### src/rtl/mul_unit_seq_if.sv
// rtl/mul_unit_seq_if.sv - start/busy/done handshake and hi/lo result bundle for mul_unit_seq
interface mul_unit_seq_if #(
    parameter int WIDTH = 32
);
    logic             start;
    logic             is_signed;
    logic [WIDTH-1:0] op_a;
    logic [WIDTH-1:0] op_b;
    logic             busy;
    logic             done;
    logic [WIDTH-1:0] hi;
    logic [WIDTH-1:0] lo;

    modport master (
        output start, is_signed, op_a, op_b,
        input  busy, done, hi, lo
    );

    modport slave (
        input  start, is_signed, op_a, op_b,
        output busy, done, hi, lo
    );
endinterface

### src/rtl/mul_unit_seq.sv
// rtl/mul_unit_seq.sv - sequential radix-2 shift-add MULT/MULTU unit with hi/lo result registers
module mul_unit_seq #(
    parameter int WIDTH = 32
) (
    input  logic          clk,
    input  logic          reset,
    mul_unit_seq_if.slave bus
);
    localparam int CW = $clog2(WIDTH + 1);

    typedef enum logic [1:0] {
        IDLE   = 2'd0,
        RUN    = 2'd1,
        FINISH = 2'd2
    } state_t;

    state_t             state;
    state_t             state_next;

    logic [2*WIDTH:0]   acc;
    logic [WIDTH-1:0]   mcand;
    logic [CW-1:0]      cnt;
    logic               neg;
    logic               busy_r;
    logic               done_r;
    logic [WIDTH-1:0]   hi_r;
    logic [WIDTH-1:0]   lo_r;

    logic [WIDTH-1:0]   mag_a;
    logic [WIDTH-1:0]   mag_b;
    logic [WIDTH:0]     sum;
    logic [2*WIDTH:0]   acc_step;
    logic [2*WIDTH-1:0] prod;
    logic [2*WIDTH-1:0] prod_fix;
    logic               accept;

    // Magnitudes are W-bit unsigned, so -2^(W-1) maps cleanly to 2^(W-1).
    always_comb begin
        mag_a = (bus.is_signed && bus.op_a[WIDTH-1]) ? (~bus.op_a + 1'b1) : bus.op_a;
        mag_b = (bus.is_signed && bus.op_b[WIDTH-1]) ? (~bus.op_b + 1'b1) : bus.op_b;
    end

    // Upper half plus carry bit receives the multiplicand; lower half holds the
    // remaining multiplier bits and fills with product bits as it shifts.
    always_comb begin
        sum      = {1'b0, acc[2*WIDTH-1:WIDTH]} + {1'b0, mcand};
        acc_step = acc[0] ? {sum, acc[WIDTH-1:0]} : acc;
        prod     = acc[2*WIDTH-1:0];
        prod_fix = neg ? (~prod + 1'b1) : prod;
    end

    always_comb begin
        state_next = state;
        accept     = 1'b0;
        case (state)
            IDLE: begin
                if (bus.start) begin
                    accept     = 1'b1;
                    state_next = RUN;
                end
            end
            RUN: begin
                if (cnt == CW'(WIDTH - 1)) begin
                    state_next = FINISH;
                end
            end
            FINISH: begin
                state_next = IDLE;
            end
            default: begin
                state_next = IDLE;
            end
        endcase
    end

    always_ff @(posedge clk) begin
        if (reset) begin
            state <= IDLE;
        end else begin
            state <= state_next;
        end
    end

    always_ff @(posedge clk) begin
        if (reset) begin
            acc    <= '0;
            mcand  <= '0;
            cnt    <= '0;
            neg    <= 1'b0;
            busy_r <= 1'b0;
            done_r <= 1'b0;
            hi_r   <= '0;
            lo_r   <= '0;
        end else begin
            done_r <= 1'b0;
            case (state)
                IDLE: begin
                    if (accept) begin
                        acc    <= {{(WIDTH + 1){1'b0}}, mag_b};
                        mcand  <= mag_a;
                        neg    <= bus.is_signed & (bus.op_a[WIDTH-1] ^ bus.op_b[WIDTH-1]);
                        cnt    <= '0;
                        busy_r <= 1'b1;
                    end
                end
                RUN: begin
                    acc <= acc_step >> 1;
                    cnt <= cnt + CW'(1);
                end
                FINISH: begin
                    {hi_r, lo_r} <= prod_fix;
                    done_r       <= 1'b1;
                    busy_r       <= 1'b0;
                end
                default: begin
                    busy_r <= 1'b0;
                end
            endcase
        end
    end

    assign bus.busy = busy_r;
    assign bus.done = done_r;
    assign bus.hi   = hi_r;
    assign bus.lo   = lo_r;
endmodule
### src/flat_wrapper.sv
// flat-port wrapper written by rule: the top's interface ports become plain ports
module mul_unit_seq_flat 
#(
    parameter int WIDTH = 32
)
  (clk, reset, bus_start, bus_is_signed, bus_op_a, bus_op_b, bus_busy, bus_done, bus_hi, bus_lo);
  mul_unit_seq_if #(.WIDTH(WIDTH)) bus_i ();
  input  logic clk;
  input  logic reset;
  input wire logic [$bits(bus_i.start)-1:0] bus_start;
  input wire logic [$bits(bus_i.is_signed)-1:0] bus_is_signed;
  input wire logic [$bits(bus_i.op_a)-1:0] bus_op_a;
  input wire logic [$bits(bus_i.op_b)-1:0] bus_op_b;
  output wire logic [$bits(bus_i.busy)-1:0] bus_busy;
  output wire logic [$bits(bus_i.done)-1:0] bus_done;
  output wire logic [$bits(bus_i.hi)-1:0] bus_hi;
  output wire logic [$bits(bus_i.lo)-1:0] bus_lo;
  assign bus_i.start = bus_start;
  assign bus_i.is_signed = bus_is_signed;
  assign bus_i.op_a = bus_op_a;
  assign bus_i.op_b = bus_op_b;
  assign bus_busy = bus_i.busy;
  assign bus_done = bus_i.done;
  assign bus_hi = bus_i.hi;
  assign bus_lo = bus_i.lo;
  mul_unit_seq #(.WIDTH(WIDTH)) u_core (.clk(clk), .reset(reset), .bus(bus_i));
endmodule
### config.mk
export PLATFORM = asap7
export DESIGN_NAME = mul_unit_seq_flat
export DESIGN_NICKNAME = d
export VERILOG_FILES = /design/src/rtl/mul_unit_seq_if.sv /design/src/rtl/mul_unit_seq.sv /design/src/flat_wrapper.sv
export SDC_FILE = /design/constraint.sdc
export NUM_CORES = 1
export LEC_CHECK = 0
export BUFFER_PORTS_ARGS = -buffer_cell BUFx2_ASAP7_75t_R
export CORE_UTILIZATION = 45
export CORNER = BC
export DETAILED_ROUTE_END_ITERATION = 12
export GPL_ROUTABILITY_DRIVEN = 0
export PLACE_DENSITY = 0.61
export SLEW_MARGIN = 20
export SYNTH_ARGS = -nofsm -noshare
export SYNTH_HDL_FRONTEND = slang
export SYNTH_SLANG_ARGS = --single-unit
export TNS_END_PERCENT = 30
### constraint.sdc
# times in ps, capacitances in fF
create_clock -name clk -period 940 [get_ports clk]
set_input_delay 141 -clock clk [delete_from_list [all_inputs] [get_ports clk]]
set_output_delay 141 -clock clk [all_outputs]
set_load 2 [all_outputs]
### asap7_excerpts/config.mk
# Some lines of asap7/config.mk
# The design's config.mk overrides what is set with ?=.
export DONT_USE_CELLS          = *x1p*_ASAP7* *xp*_ASAP7*
export DONT_USE_CELLS          += SDF* ICG*
export PLACE_DENSITY ?= 0.60
export MIN_ROUTING_LAYER       ?= M2
export MIN_CLK_ROUTING_LAYER   ?= M4
export MAX_ROUTING_LAYER       ?= M7
### asap7_excerpts/tech.lef
# Some lines of asap7/lef/asap7_tech_1x_201209.lef
LAYER M2
  TYPE ROUTING ;
  DIRECTION HORIZONTAL ;
  WIDTH 0.018 ;
  PITCH 0.045 0.036 ;
END M2
LAYER M3
  TYPE ROUTING ;
  DIRECTION VERTICAL ;
  PITCH 0.036 ;
  WIDTH 0.018 ;
END M3
LAYER M4
  TYPE ROUTING ;
  DIRECTION HORIZONTAL ;
  PITCH 0.048 ;
  WIDTH 0.024 ;
END M4
LAYER M5
  TYPE ROUTING ;
  DIRECTION VERTICAL ;
  PITCH 0.048 ;
  WIDTH 0.024 ;
END M5
LAYER M6
  TYPE ROUTING ;
  DIRECTION HORIZONTAL ;
  PITCH 0.064 ;
  WIDTH 0.032 ;
END M6
LAYER M7
  TYPE ROUTING ;
  DIRECTION VERTICAL ;
  PITCH 0.064 ;
  WIDTH 0.032 ;
  TYPE ROUTING ;
  DIRECTION VERTICAL ;
END M7
# Some lines of asap7/lef/asap7sc7p5t_28_R_1x_220121a.lef
SITE asap7sc7p5t
  CLASS CORE ;
  SIZE 0.054 BY 0.270 ;
END asap7sc7p5t
### asap7_excerpts/setRC.tcl
# Some lines of asap7/setRC.tcl
# Resistance in kohm and capacitance in fF, per um of wire. Final timing uses extracted values instead.
set_layer_rc -layer M2 -resistance 4.62311E-02 -capacitance 1.84542E-01
set_layer_rc -layer M3 -resistance 3.63251E-02 -capacitance 1.53955E-01
set_layer_rc -layer M4 -resistance 2.03083E-02 -capacitance 1.89434E-01
set_layer_rc -layer M5 -resistance 1.93005E-02 -capacitance 1.71593E-01
set_layer_rc -layer M6 -resistance 1.18619E-02 -capacitance 1.76146E-01
set_layer_rc -layer M7 -resistance 1.25311E-02 -capacitance 1.47030E-01
set_wire_rc -signal -resistance 3.23151E-02 -capacitance 1.73323E-01
set_wire_rc -clock -resistance 5.13971E-02 -capacitance 1.44549E-01
### asap7_excerpts/cells.lib
/* An excerpt, not the whole library; the values are those that the flow read. It holds, for a
   selection of cell families, the type with the most total area after synthesis (run 1). Some cells
   of the worst setup path after synthesis (run 1) are included. Some of that path's arcs have their
   delay table, in full. Further tables are examples, with their first few index points only. Units
   and nominal conditions, the same in each file, are given once. Other cells, attributes and tables
   are omitted. */
/* asap7/lib/NLDM/asap7sc7p5t_OA_RVT_FF_nldm_211120.lib.gz */
library (asap7sc7p5t_OA_RVT_FF_nldm_211120) {
  delay_model : table_lookup;
  capacitive_load_unit (1,ff);
  leakage_power_unit : "1pW";
  time_unit : "1ps";
  voltage_unit : "1V";
  nom_temperature : 0;
  nom_voltage : 0.77;
  operating_conditions (PVT_0P77V_0C) {
    process : 1;
    temperature : 0;
    voltage : 0.77;
  }
  lu_table_template (delay_template_7x7_x1) {
    variable_1 : input_net_transition;
    variable_2 : total_output_net_capacitance;
  }
  cell (OA211x2_ASAP7_75t_R) {
    area : 0.11664;
    leakage_power () {
      value : 109.87;
    }
    pin (Y) {
      direction : output;
      function : "(A1 * B * C) + (A2 * B * C)";
    }
    pin (A1) {
      direction : input;
      capacitance : 0.541166;
    }
    pin (A2) {
      direction : input;
      capacitance : 0.570419;
    }
    pin (B) {
      direction : input;
      capacitance : 0.437017;
    }
    pin (C) {
      direction : input;
      capacitance : 0.447261;
    }
  }
  cell (OA21x2_ASAP7_75t_R) {
    area : 0.10206;
    pin (Y) {
      direction : output;
      function : "(A1 * B) + (A2 * B)";
      timing () {
        related_pin : "A2";
        timing_sense : positive_unate;
        timing_type : combinational;
        cell_fall (delay_template_7x7_x1) {
          index_1 ("5, 10, 20, 40, 80, 160, 320");
          index_2 ("1.44, 2.88, 5.76, 11.52, 23.04, 46.08, 92.16");
          values ( \
            "16.8908, 19.3758, 23.4994, 30.7403, 44.3639, 71.1847, 124.669", \
            "18.2879, 20.7219, 24.8418, 32.0861, 45.7278, 72.5619, 126.048", \
            "21.2878, 23.7336, 27.8441, 35.063, 48.6815, 75.5031, 128.989", \
            "25.9783, 28.526, 32.736, 40.0696, 53.6931, 80.4713, 133.941", \
            "32.7493, 35.4234, 39.6951, 47.078, 60.8561, 87.7316, 141.215", \
            "42.1868, 45.1017, 49.6483, 57.189, 70.8879, 97.8209, 151.503", \
            "55.9443, 59.1944, 64.178, 72.1613, 86.1501, 112.922, 166.247" \
          );
        }
      }
    }
    pin (A1) {
      direction : input;
      capacitance : 0.618357;
    }
    pin (A2) {
      direction : input;
      capacitance : 0.64849;
    }
    pin (B) {
      direction : input;
      capacitance : 0.636321;
    }
  }
}
/* asap7/lib/NLDM/asap7sc7p5t_SIMPLE_RVT_FF_nldm_211120.lib.gz */
library (asap7sc7p5t_SIMPLE_RVT_FF_nldm_250407) {
  lu_table_template (delay_template_7x7) {
    variable_1 : input_net_transition;
    variable_2 : total_output_net_capacitance;
  }
  cell (OR5x1_ASAP7_75t_R) {
    area : 0.11664;
    pin (Y) {
      direction : output;
      function : "(A) + (B) + (C) + (D) + (E)";
      timing () {
        related_pin : "E";
        timing_sense : positive_unate;
        timing_type : combinational;
        cell_fall (delay_template_7x7) {
          index_1 ("5, 10, 20, 40, 80, 160, 320");
          index_2 ("0.72, 1.44, 2.88, 5.76, 11.52, 23.04, 46.08");
          values ( \
            "31.5083, 34.6834, 39.835, 48.3359, 63.0679, 90.3514, 143.77", \
            "32.3439, 35.5111, 40.6736, 49.1681, 63.9006, 91.1815, 144.6", \
            "33.7983, 36.968, 42.1233, 50.6051, 65.3382, 92.6386, 146.06", \
            "36.176, 39.3605, 44.5211, 53.0345, 67.7755, 95.0875, 148.482", \
            "39.1863, 42.4702, 47.7857, 56.4203, 71.3412, 98.781, 152.188", \
            "43.464, 46.8916, 52.3713, 61.2829, 76.4368, 104.05, 157.606", \
            "50.9656, 54.6716, 60.5459, 69.905, 85.5438, 113.487, 167.243" \
          );
        }
      }
    }
    pin (A) {
      direction : input;
      capacitance : 0.56734;
    }
    pin (B) {
      direction : input;
      capacitance : 0.522478;
    }
    pin (C) {
      direction : input;
      capacitance : 0.520474;
    }
    pin (D) {
      direction : input;
      capacitance : 0.52088;
    }
    pin (E) {
      direction : input;
      capacitance : 0.561649;
    }
  }
  cell (XNOR2x2_ASAP7_75t_R) {
    area : 0.16038;
    cell_leakage_power : 154.365;
    leakage_power () {
      value : 154.365;
    }
    pin (Y) {
      direction : output;
      function : "(A * B) + (!A * !B)";
    }
    pin (A) {
      direction : input;
      capacitance : 1.08224;
    }
    pin (B) {
      direction : input;
      capacitance : 1.01434;
    }
  }
}
/* asap7/lib/NLDM/asap7sc7p5t_SEQ_RVT_FF_nldm_220123.lib */
library (asap7sc7p5t_SEQ_RVT_FF_nldm_220123) {
  power_lut_template (passive_power_template_7x1) {
    variable_1 : input_transition_time;
  }
  cell (DFFHQNx1_ASAP7_75t_R) {
    area : 0.2916;
    leakage_power () {
      value : 150.698;
    }
    pin (QN) {
      direction : output;
      function : "IQN";
    }
    pin (CLK) {
      direction : input;
      capacitance : 0.52201;
      internal_power () {
        when : "(!D * !QN)";
        fall_power (passive_power_template_7x1) {
          index_1 ("5, 10");
          values ( \
            "0.729938, 0.724046" \
          );
        }
      }
    }
    pin (D) {
      direction : input;
      capacitance : 0.62135;
    }
    ff (IQN,IQNN) {
      clocked_on : "CLK";
      next_state : "!D";
    }
  }
}
# The excerpt's cells in the synthesized netlist (run 1)
[synth_cell_usage] lib_cell="DFFHQNx1" count=171 total_area_um2=49.864
[synth_cell_usage] lib_cell="XNOR2x2" count=105 total_area_um2=16.840
[synth_cell_usage] lib_cell="OA211x2" count=105 total_area_um2=12.247
[synth_cell_usage] lib_cell="OA21x2" count=57 total_area_um2=5.817
[synth_cell_usage] lib_cell="OR5x1" count=7 total_area_um2=0.816
[synth_cell_usage] lib_cell="types not in the excerpt (35)" count=1085 total_area_um2=104.305
[synth_cell_usage] lib_cell="total" count=1530 total_area_um2=189.890

# Worst setup path after synthesis (run 1), arc by arc
# OpenSTA, ideal clock, no wires.
[synth_launch] path_type="input -> register" port_arrival_ps=141.0
[synth_path_arcs] lib_cell="OR5x1" arc="E -> Y" edges="fall -> fall" in_slew_ps=0.0 fanout=4 load_fF=2.93 arc_delay_ps=39.2
[synth_path_arcs] lib_cell="OR5x1" arc="E -> Y" edges="fall -> fall" in_slew_ps=22.9 fanout=4 load_fF=2.82 arc_delay_ps=42.3
[synth_path_arcs] lib_cell="OR5x1" arc="C -> Y" edges="fall -> fall" in_slew_ps=22.3 fanout=5 load_fF=3.53 arc_delay_ps=43.1
[synth_path_arcs] lib_cell="OR5x1" arc="D -> Y" edges="fall -> fall" in_slew_ps=25.7 fanout=4 load_fF=2.48 arc_delay_ps=41.3
[synth_path_arcs] lib_cell="OA21x2" arc="A2 -> Y" edges="fall -> fall" in_slew_ps=20.6 fanout=2 load_fF=1.55 arc_delay_ps=21.6
[synth_path_arcs] lib_cell="AO21x1" arc="B -> Y" edges="fall -> fall" in_slew_ps=8.6 fanout=2 load_fF=1.71 arc_delay_ps=18.7
[synth_path_arcs] lib_cell="AO21x1" arc="B -> Y" edges="fall -> fall" in_slew_ps=11.8 fanout=1 load_fF=1.08 arc_delay_ps=17.6
[synth_path_arcs] lib_cell="XOR2x2" arc="B -> Y" edges="fall -> rise" in_slew_ps=8.9 fanout=1 load_fF=0.57 arc_delay_ps=23.4
[synth_path_arcs] lib_cell="OA211x2" arc="A2 -> Y" edges="rise -> rise" in_slew_ps=6.5 fanout=1 load_fF=0.62 arc_delay_ps=17.6
[synth_capture] arrival_time_ps=405.8 required_time_ps=924.8 setup_slack_ps=519.0

==> flow_metrics.py, run 1 <==
metrics = {
    "timing": {
        "slew_headroom_pct": 33.9,
        "hold_viol_final": 0,
        "period_minus_slack_ps": 381,
        "fin_tns_setup_ps": 0,
        "worst_pin_slew_ps": 211,
        "rsz0062_at_grt": "false",
        "drv_slew": 0,
        "skew_ps": 5.71,
        "min_period_over_period_pct": 40.6,
        "setup_viol_count_final": 0,
        "max_freq_mhz": 2620,
    },
    "routing": {
        "drtIter0Drc": 371,
        "drtPass1Iterations": 4,
        "drt-total-wl_um": 4340,
        "num_vias": 14000,
        "via_per_inst": 8.18,
        "wl_per_cell_um": 2.53,
        "drc": 0,
        "antenna_left": 0,
    },
    "clock_network": {
        "clockBufferDepth": 2,
        "hold_buffers": 0,
        "cts-root-buf": "BUFx4",
        "worstSkewPairLatency_ps": 66,
        "clkSinkCount": 171,
        "clk_pin_slew_ps": 15,
        "cts_resized": 0,
        "htree_levels": 4,
        "post-cts-setup-buffer-count": 0,
        "cts_buffers": 17,
        "tritoncts": "done",
    },
    "pwr": {
        "power_density_mw_per_mm2": 3870,
        "power.leakage_nw": 140,
        "peakVddDrop_v": 0.00144,
    },
    "final_layout": {
        "fill_cells": 2207,
        "n_antenna_cell": 0,
        "area_growth_pct": 5.74,
        "stdcell_count": 1715,
        "nNetsFinal": 1621,
        "drive_gt1_share_pct": 42.2,
    },
    "worst_hold_path": {
        "min_path_type": "register to register",
    },
    "setup_path": {
        "slowest_delay_ps": 46,
        "path_delay_family": "simple AND/OR/NAND/NOR gates",
        "critical_path_arrival_ps": 434,
        "worstSetupStartpointType": "input pin",
        "reg2reg_to": "u_core.bus.hi[19]",
        "required_ps": 992,
        "reg2reg_from": "u_core.acc[1]",
        "cp_cell_sequence": "BUFx2 -> OR5x1 -> OR5x1 -> OR5x1 -> OR5x1 -> OA21x2 -> AO21x1 -> AO21x1 -> XOR2x2 -> OA211x2",
        "worstPathBufferInverterCount": 1,
        "cp-end-kind": "register",
        "r2r_setup_slack_ps": 598,
        "rr_worst_depth": 9,
        "path_common_cell": "OR5x1",
        "crit_slowest_cell": "OR5x1",
        "critPathLaunch": "bus_op_a[3]",
        "cp_num_cells": 10,
        "crit_end": "u_core.mcand[28]",
        "critPathKind": "input pin to register",
        "cp_max_fo": 5,
    },
    "place": {
        "port_buffers": 133,
        "dpl.cell_count": 1683,
        "dp_hpwl_um": 3220,
    },
    "synthesis": {
        "ys_ff_latch": 171,
        "seq_area_frac_synth_pct": 26.3,
        "async_flop_share_pct": 0,
        "synth_top_area_share_pct": 26.3,
        "synth_cell_types": 40,
        "yosys_warnings": 1,
        "synth_area_um2": 190,
        "synth_area_leaders": "DFFHQNx1 (26%), XNOR2x2 (8.9%), OA211x2 (6.4%)",
        "avgSynthCellArea_um2": 0.124,
        "syn_inst": 1530,
        "yosysTopAreaCell": "DFFHQNx1",
        "syn-num-nets": 1599,
        "synth_flop_cell": "DFFHQNx1",
    },
    "global_route": {
        "grt_pass1_vias": 12400,
        "track_usage_pct": 10.2,
        "grt_max_degree": 83,
        "grt_pass1_wl_um": 6660,
        "overflow": 0,
    },
    "flow_run": {
        "cap_violations": 0,
    },
    "floorplan": {
        "die_h_um": 22.5,
        "die_width_um": 22.5,
        "rows": 75,
        "pin_count": 134,
        "initial_utilization_pct": 45.8,
        "dieArea_um2": 508,
        "core-area_um2": 414,
    },
    "outcome": {
        "outcome": "completed",
    },
}
## cells in the final DEF, fill, tap and decap left out, types with 6 or more instances in the layout
cell type	instances
INVx1	124
OR2x2	32
NOR2x1	24
OA21x2	57
OA22x2	9
XOR2x2	74
OR4x1	14
AO21x1	133
NAND2x1	74
AND4x1	39
AND2x2	68
OAI21x1	56
OA211x2	105
NAND3x1	7
AND3x1	44
DFFHQNx1	170
AO32x1	28
AO221x1	9
OR5x1	7
BUFx10	16
AO22x1	6
OAI22x1	9
OR3x1	90
BUFx2	134
AOI211x1	24
XNOR2x2	105
AOI21x1	32
BUFx3	8
MAJx2	25
AND5x1	9
## cells in the mapped netlist, types with 6 or more instances
cell type	instances
NAND2x1	74
OR3x1	90
OR2x2	32
NOR2x1	24
DFFHQNx1	171
AOI21x1	32
MAJx2	25
AO22x1	6
OAI21x1	56
OR5x1	7
OR4x1	14
AND2x2	68
INVx1	125
AND5x1	9
AO21x1	133
BUFx2	134
OA211x2	105
NAND3x1	7
XNOR2x2	105
AND4x1	39
OA21x2	57
OA22x2	9
AO32x1	28
XOR2x2	74
AOI211x1	24
OAI22x1	9
AND3x1	44
AO221x1	9
## flip-flops by register name, summed over array words and instances, names as in the netlist, 2 cells and up
register / cells
u_core.mcand: 32
u_core.bus.hi: 32
u_core.state: 2
u_core.bus.lo: 32
u_core.acc: 64
u_core.cnt: 6
## per-layer routing
metal | vias to the layer above | wire length, um | global-route usage (%)
M4 | 89 | 364 | 2.18
M2 | 7752 | 1950 | 27.3
M6 | 0 | 0 | 0
M5 | 0 | 94 | 2.20
M1 | 5425 | - | -
M7 | - | 0 | 0
M3 | 759 | 1930 | 18.4
## through the flow
step | power (W) | instance area, um2 | hold slack [ps] | worst slack, ps | util, %
CTS | 0.000781 | 201 | 44.0 | 563 | 48.4
detailed placement | 0.000519 | 195 | 44.0 | 491 | 46.9
floorplan | 0.000496 | 190 | 41.8 | 519 | -
global placement | 0.000518 | 195 | 44.0 | 493 | 46.9
finish | 0.000778 | 201 | 43.6 | 559 | 48.4
global route | 0.000799 | 201 | 46.0 | 556 | 48.4
## worst reg2reg max path: cells and delay by family (launching register included)
family	cells	stage delay (ps)
and+or+nand+nor	5	187
AOI/OAI and AO/OA	3	64
DFF	1	56
xor gates and xnor gates	1	25
## where the power goes
part	internal, W	switching (W)
logic	0.000100	0.0000847
clock network	0.000146	0.000121
registers	0.000293	0.0000323
total	0.000540	0.000237
## layout make-up
cell class	count	area [um2]	share of cell area (%)
flip-flops and latches	171	49.9	24.8
repair buffers	141	10.4	5.18
clock buffers	22	4.58	2.28
well taps	150	4.37	2.18
clock inverters	10	1.69	0.842
inverters	125	5.48	2.73
multi-input cells	1096	124	61.9
## kinds of logic (layout without fill, tap and decap cells)
kind of cell	after synthesis	after routing	synth area share, %
buffers and inverters	263	298	8.24
AO/OA/AOI/OAI	478	478	28.5
XOR/XNOR	179	179	15.1
flip-flops	171	171	26.3
adder cells (fa/ha/maj)	26	26	1.84
AND/OR/NAND/NOR	413	413	20.1
## worst min path at each step
stage                       start              end  slack (ps)  depth (start not counted)
floorplan           u_core.cnt[5]  u_core.state[1]          42                          1
global placement    u_core.cnt[5]  u_core.state[1]          44                          1
detailed placement  u_core.cnt[5]  u_core.state[1]          44                          1
CTS                 u_core.cnt[5]  u_core.state[1]          44                          1
global route        u_core.cnt[5]  u_core.state[1]          46                          1
finish              u_core.cnt[5]  u_core.state[1]          44                          1
Power figures use the tool's default switching activity.
==> inputs of run 2 (changes only) <==
Settings changed: PLACE_DENSITY 0.61 to 0.63.
Clock period 940 ps to 340 ps, I/O delays scaled along.
==> run 2 against run 1 <==
Net effect: clock skew grew 0.46 ps; critical endpoint is now u_core.acc[55]; final cell count grew 3.5%; sequential share of layout area shrank 0.75 points; setup slack lost 530 ps; largest cell class unchanged; final area grew 3.1%; clock power grew to 2.9 times the previous value; critical path depth grew 1.
==> flow_metrics.py, run 2 (synthesized netlist as in run 1, its figures left out) <==
metrics = {
    "outcome": {
        "outcome": "completed",
    },
    "timing": {
        "skew_ps": 6.17,
        "fin_tns_setup_ps": 0,
        "drv_slew": 0,
        "min_period_over_period_pct": 90.9,
        "rsz0062_at_grt": "false",
        "final.setup.worst_slack_ps": 31.0,
        "worst_pin_slew_ps": 181,
        "max_freq_mhz": 3240,
        "slew_headroom_pct": 43.6,
        "setup_viol_count_final": 0,
        "period_minus_slack_ps": 309,
        "hold_viol_final": 0,
        "holdWs_ps": 7.43,
    },
    "final_layout": {
        "area_growth_pct": 9.04,
        "largest_register_ffs": 64,
        "fill_cells": 2230,
        "multi_input_area_um2": 124,
        "final_util_pct": 50.0,
        "n_antenna_cell": 0,
        "final_common_cell": "DFFHQNx1",
        "top_register": "u_core.acc",
        "final_cell_mix": "DFFHQNx1 (170), AO21x1 (133), BUFx2 (133), INVx1 (124)",
        "nNetsFinal": 1681,
        "drive_gt1_share_pct": 44.4,
        "seq_area_um2": 49.9,
    },
    "floorplan": {
        "initial_utilization_pct": 45.8,
        "rows": 75,
        "dieArea_um2": 508,
        "core-area_um2": 414,
        "die_h_um": 22.5,
        "pin_count": 134,
        "die_width_um": 22.5,
    },
    "pwr": {
        "p_clk_share_pct": 35.0,
        "power.leakage_nw": 148,
        "switching_power_w": 0.000697,
        "p_comb_share_pct": 25.3,
        "power.internal_w": 0.00150,
        "seq_power_share_pct": 39.7,
        "switching_share_pct": 31.7,
        "peakVddDrop_v": 0.00471,
        "power_density_mw_per_mm2": 10600,
    },
    "setup_path": {
        "critPathKind": "register to register",
        "rr_worst_depth": 11,
        "required_ps": 403,
        "reg2reg_from": "u_core.mcand[0]",
        "worstSetupStartpointType": "register",
        "r2r_setup_slack_ps": 31,
        "critical_path_arrival_ps": 372,
        "cp-end-kind": "register",
        "cp_max_fo": 5,
        "reg2reg_to": "u_core.acc[55]",
    },
    "place": {
        "dp_hpwl_um": 3390,
        "port_buffers": 133,
        "dp_slack_ps": 4.94,
    },
    "clock_network": {
        "worstSkewPairLatency_ps": 67,
        "clkSinkCount": 171,
        "cts_buffers": 17,
        "hold_buffers": 0,
        "tritoncts": "done",
        "clockBufferDepth": 2,
        "cts_resized": 0,
        "htree_levels": 4,
        "cts-root-buf": "BUFx4",
        "clk_pin_slew_ps": 18,
        "post-cts-setup-buffer-count": 0,
    },
    "routing": {
        "wl_per_cell_um": 2.49,
        "drt-total-wl_um": 4410,
        "dr_wl_m3_um": 1910,
        "drtIter0Drc": 388,
        "num_vias": 14400,
        "dr_wl_m4_um": 387,
        "drc": 0,
        "antenna_left": 0,
        "via_per_inst": 8.11,
        "drtPass1Iterations": 4,
        "m2_length_um": 2000,
    },
    "global_route": {
        "grt_pass1_wl_um": 6710,
        "grt_pass1_vias": 12400,
        "track_usage_pct": 10.3,
        "grt_max_degree": 61,
        "overflow": 0,
    },
    "worst_hold_path": {
        "min_to": "u_core.mcand[0]",
        "min_path_cells": 2,
        "min_path_type": "input pin to register",
        "worstHoldStart": "bus_op_a[0]",
    },
    "flow_run": {
        "cap_violations": 0,
    },
}
-- run 2: layout make-up --
class / instances / area share, %
sequential: 171 / 24.1
tap: 150 / 2.11
inverter: 125 / 2.65
timing repair buffer: 201 / 7.67
clock inverter: 12 / 1.31
clock buffer: 20 / 2.11
multi-input combinational: 1096 / 60.1
-- run 2: metal layers --
| metal | global-route usage (%) | part of all wire [%] | vias to the layer above |
|---|---|---|---|
| M3 | 18.0 | 43 | 764 |
| M2 | 28.1 | 45 | 7982 |
| M6 | 0 | 0 | 0 |
| M4 | 2.20 | 8.8 | 111 |
| M1 | - | - | 5545 |
| M7 | 0 | 0 | - |
| M5 | 2.41 | 2.6 | 2 |
-- run 2: how the worst max path moves through the flow --
stage                          startpoint                 to  slack [ps]
after floorplan               bus_op_a[4]   u_core.mcand[28]           9
after global placement        bus_op_a[3]   u_core.mcand[28]           6
after detailed placement      bus_op_a[3]   u_core.mcand[28]           5
after CTS                  u_core.acc[15]  u_core.bus.hi[31]          33
after global routing       u_core.acc[15]  u_core.bus.hi[31]          24
final                     u_core.mcand[0]     u_core.acc[55]          31
-- run 2: through the flow --
step                      total power, W  instance area, um2  instances
after CTS                        0.00220                 207       1775
after global placement           0.00145                 200       1743
after global routing             0.00225                 207       1775
after detailed placement         0.00145                 200       1743
final                            0.00220                 207       1775
after floorplan                  0.00137                 190       1530
-- run 2: worst max-delay path, cell delays in order (launching register included) --
cell and delay (ps):
DFFHQNx1 53, NOR2x1 17, FAx1 23, MAJx2 26, MAJx2 22, OA211x2 30, OA33x2 35, AND2x2 18
OA21x2 17, XNOR2x2 20, OR3x1 20, AO32x1 21
-- run 2: power by group through the flow --
stage | combinational, W | sequential, W | clock (W)
floorplan | 0.000501 | 0.000871 | 0
global placement | 0.000553 | 0.000898 | 0
detailed placement | 0.000555 | 0.000898 | 0
CTS | 0.000556 | 0.000873 | 0.000774
global route | 0.000579 | 0.000876 | 0.000798
finish | 0.000558 | 0.000874 | 0.000769
==> inputs of run 3 (changes only) <==
Settings changed: CORE_ASPECT_RATIO from default to 1.1, SETUP_SLACK_MARGIN from default to 20.0.
==> run 3 against run 2 <==
Net effect: setup slack improved by 6.6 ps; non-clock buffer count fell by 4; critical path depth fell by 2; first-iteration DRC count shrank 14%; clock-buffer cell count grew 3; final cell count up 0.23%; fmax up 2.2%; critical path type unchanged; largest cell class unchanged.
==> flow_metrics.py, run 3 (synthesized netlist as in run 1, its figures left out) <==
metrics = {
    "place": {
        "dp_hpwl_um": 3360,
        "port_buffers": 133,
    },
    "final_layout": {
        "area_growth_pct": 9.97,
        "final_cell_mix": "DFFHQNx1 (170), BUFx2 (135), AO21x1 (133), INVx1 (124)",
        "drive_gt1_share_pct": 44.2,
        "final_util_pct": 50.1,
        "largest_register_ffs": 64,
        "final_common_cell": "DFFHQNx1",
        "nNetsFinal": 1677,
        "n_antenna_cell": 0,
        "top_register": "u_core.acc",
    },
    "clock_network": {
        "clk_pin_slew_ps": 12,
        "hold_buffers": 0,
        "post-cts-setup-buffer-count": 0,
        "worstSkewPairLatency_ps": 64,
        "cts_resized": 0,
        "clockBufferDepth": 2,
        "cts_buffers": 17,
        "clkSinkCount": 171,
        "tritoncts": "done",
        "cts-root-buf": "BUFx8",
        "htree_levels": 4,
    },
    "timing": {
        "drv_slew": 0,
        "skew_ps": 7.78,
        "worst_pin_slew_ps": 182,
        "min_period_over_period_pct": 88.9,
        "period_minus_slack_ps": 302,
        "slew_headroom_pct": 43.0,
        "hold_viol_final": 0,
        "fin_tns_setup_ps": 0,
        "rsz0062_at_grt": "false",
        "setup_viol_count_final": 0,
        "max_freq_mhz": 3310,
        "holdWs_ps": 11.6,
    },
    "setup_path": {
        "cp_max_fo": 6,
        "critical_path_arrival_ps": 352,
        "critPathKind": "register to register",
        "cp-end-kind": "register",
        "required_ps": 390,
        "worstSetupStartpointType": "register",
    },
    "flow_run": {
        "cap_violations": 0,
    },
    "outcome": {
        "outcome": "completed",
    },
    "floorplan": {
        "die_width_um": 21.6,
        "die_h_um": 23.5,
        "dieArea_um2": 508,
        "rows": 79,
        "initial_utilization_pct": 45.5,
        "pin_count": 134,
        "core-area_um2": 417,
    },
    "global_route": {
        "track_usage_pct": 10.5,
        "overflow": 0,
        "grt_pass1_vias": 12600,
        "grt_pass1_wl_um": 6800,
        "grt_max_degree": 60,
    },
    "worst_hold_path": {
        "min_path_type": "input pin to register",
    },
    "routing": {
        "drtPass1Iterations": 4,
        "wl_per_cell_um": 2.49,
        "drt-total-wl_um": 4430,
        "antenna_left": 0,
        "drtIter0Drc": 334,
        "via_per_inst": 8.04,
        "drc": 0,
        "num_vias": 14300,
    },
    "pwr": {
        "peakVddDrop_v": 0.00553,
        "power.leakage_nw": 150,
        "power_density_mw_per_mm2": 11600,
    },
}
==> run 3: metrics by stage <==
stage | total power [W] | setup slack (ps) | area [um2] | instances
6_report | 0.00242 | 37.6 | 209 | 1779
5_1_grt | 0.00248 | 29.1 | 209 | 1779
4_1_cts | 0.00243 | 37.1 | 209 | 1779
3_5_place_dp | 0.00145 | 13.4 | 200 | 1747
3_3_place_gp | 0.00145 | 15.0 | 200 | 1747
2_1_floorplan | 0.00137 | 22.3 | 190 | 1530
==> run 3: critical path, stage by stage (launching register included) <==
cell and delay, ps:
DFFHQNx1 50, AND4x1 31, AND5x1 35, AND3x1 26, AND5x1 41, AND2x2 19
AO21x1 24, OA21x2 20, XOR2x2 24, OA211x2 18
==> run 3: final cells by class <==
| class | instances | area [um2] |
|---|---|---|
| Tap cell | 158 | 4.61 |
| Sequential cell | 171 | 49.9 |
| Clock buffer | 23 | 7.00 |
| Fill cell | 2192 | 208 |
| Inverter | 125 | 5.48 |
| Clock inverter | 9 | 2.06 |
| Timing Repair Buffer | 197 | 15.4 |
| Multi-Input combinational cell | 1096 | 124 |
==> run 3: per-layer routing <==
metal | global-route usage, % | vias to the layer above | routed length [um]
M4 | 2.32 | 87 | 366
M2 | 27.5 | 7882 | 1950
M7 | 0 | - | 0
M3 | 19.2 | 796 | 2020
M6 | 0 | 0 | 0
M1 | - | 5537 | -
M5 | 2.45 | 2 | 100
==> run 3: power breakdown <==
group | total [W] | switching (W) | internal, W
Sequential | 0.000881 | 0.0000671 | 0.000814
Combinational | 0.000552 | 0.000262 | 0.000290
Clock | 0.000989 | 0.000371 | 0.000618
Total | 0.00242 | 0.000700 | 0.00172
==> run 3: worst paths after layout <==
check	cells after the start	startpoint	slack, ps	to
worst max-delay path	9	u_core.acc[14]	38	u_core.bus.hi[19]
worst min-delay path	3	bus_op_a[25]	12	u_core.mcand[25]
worst max register to register	9	u_core.acc[14]	38	u_core.bus.hi[19]
worst min register to register	1	u_core.cnt[5]	45	u_core.state[1]
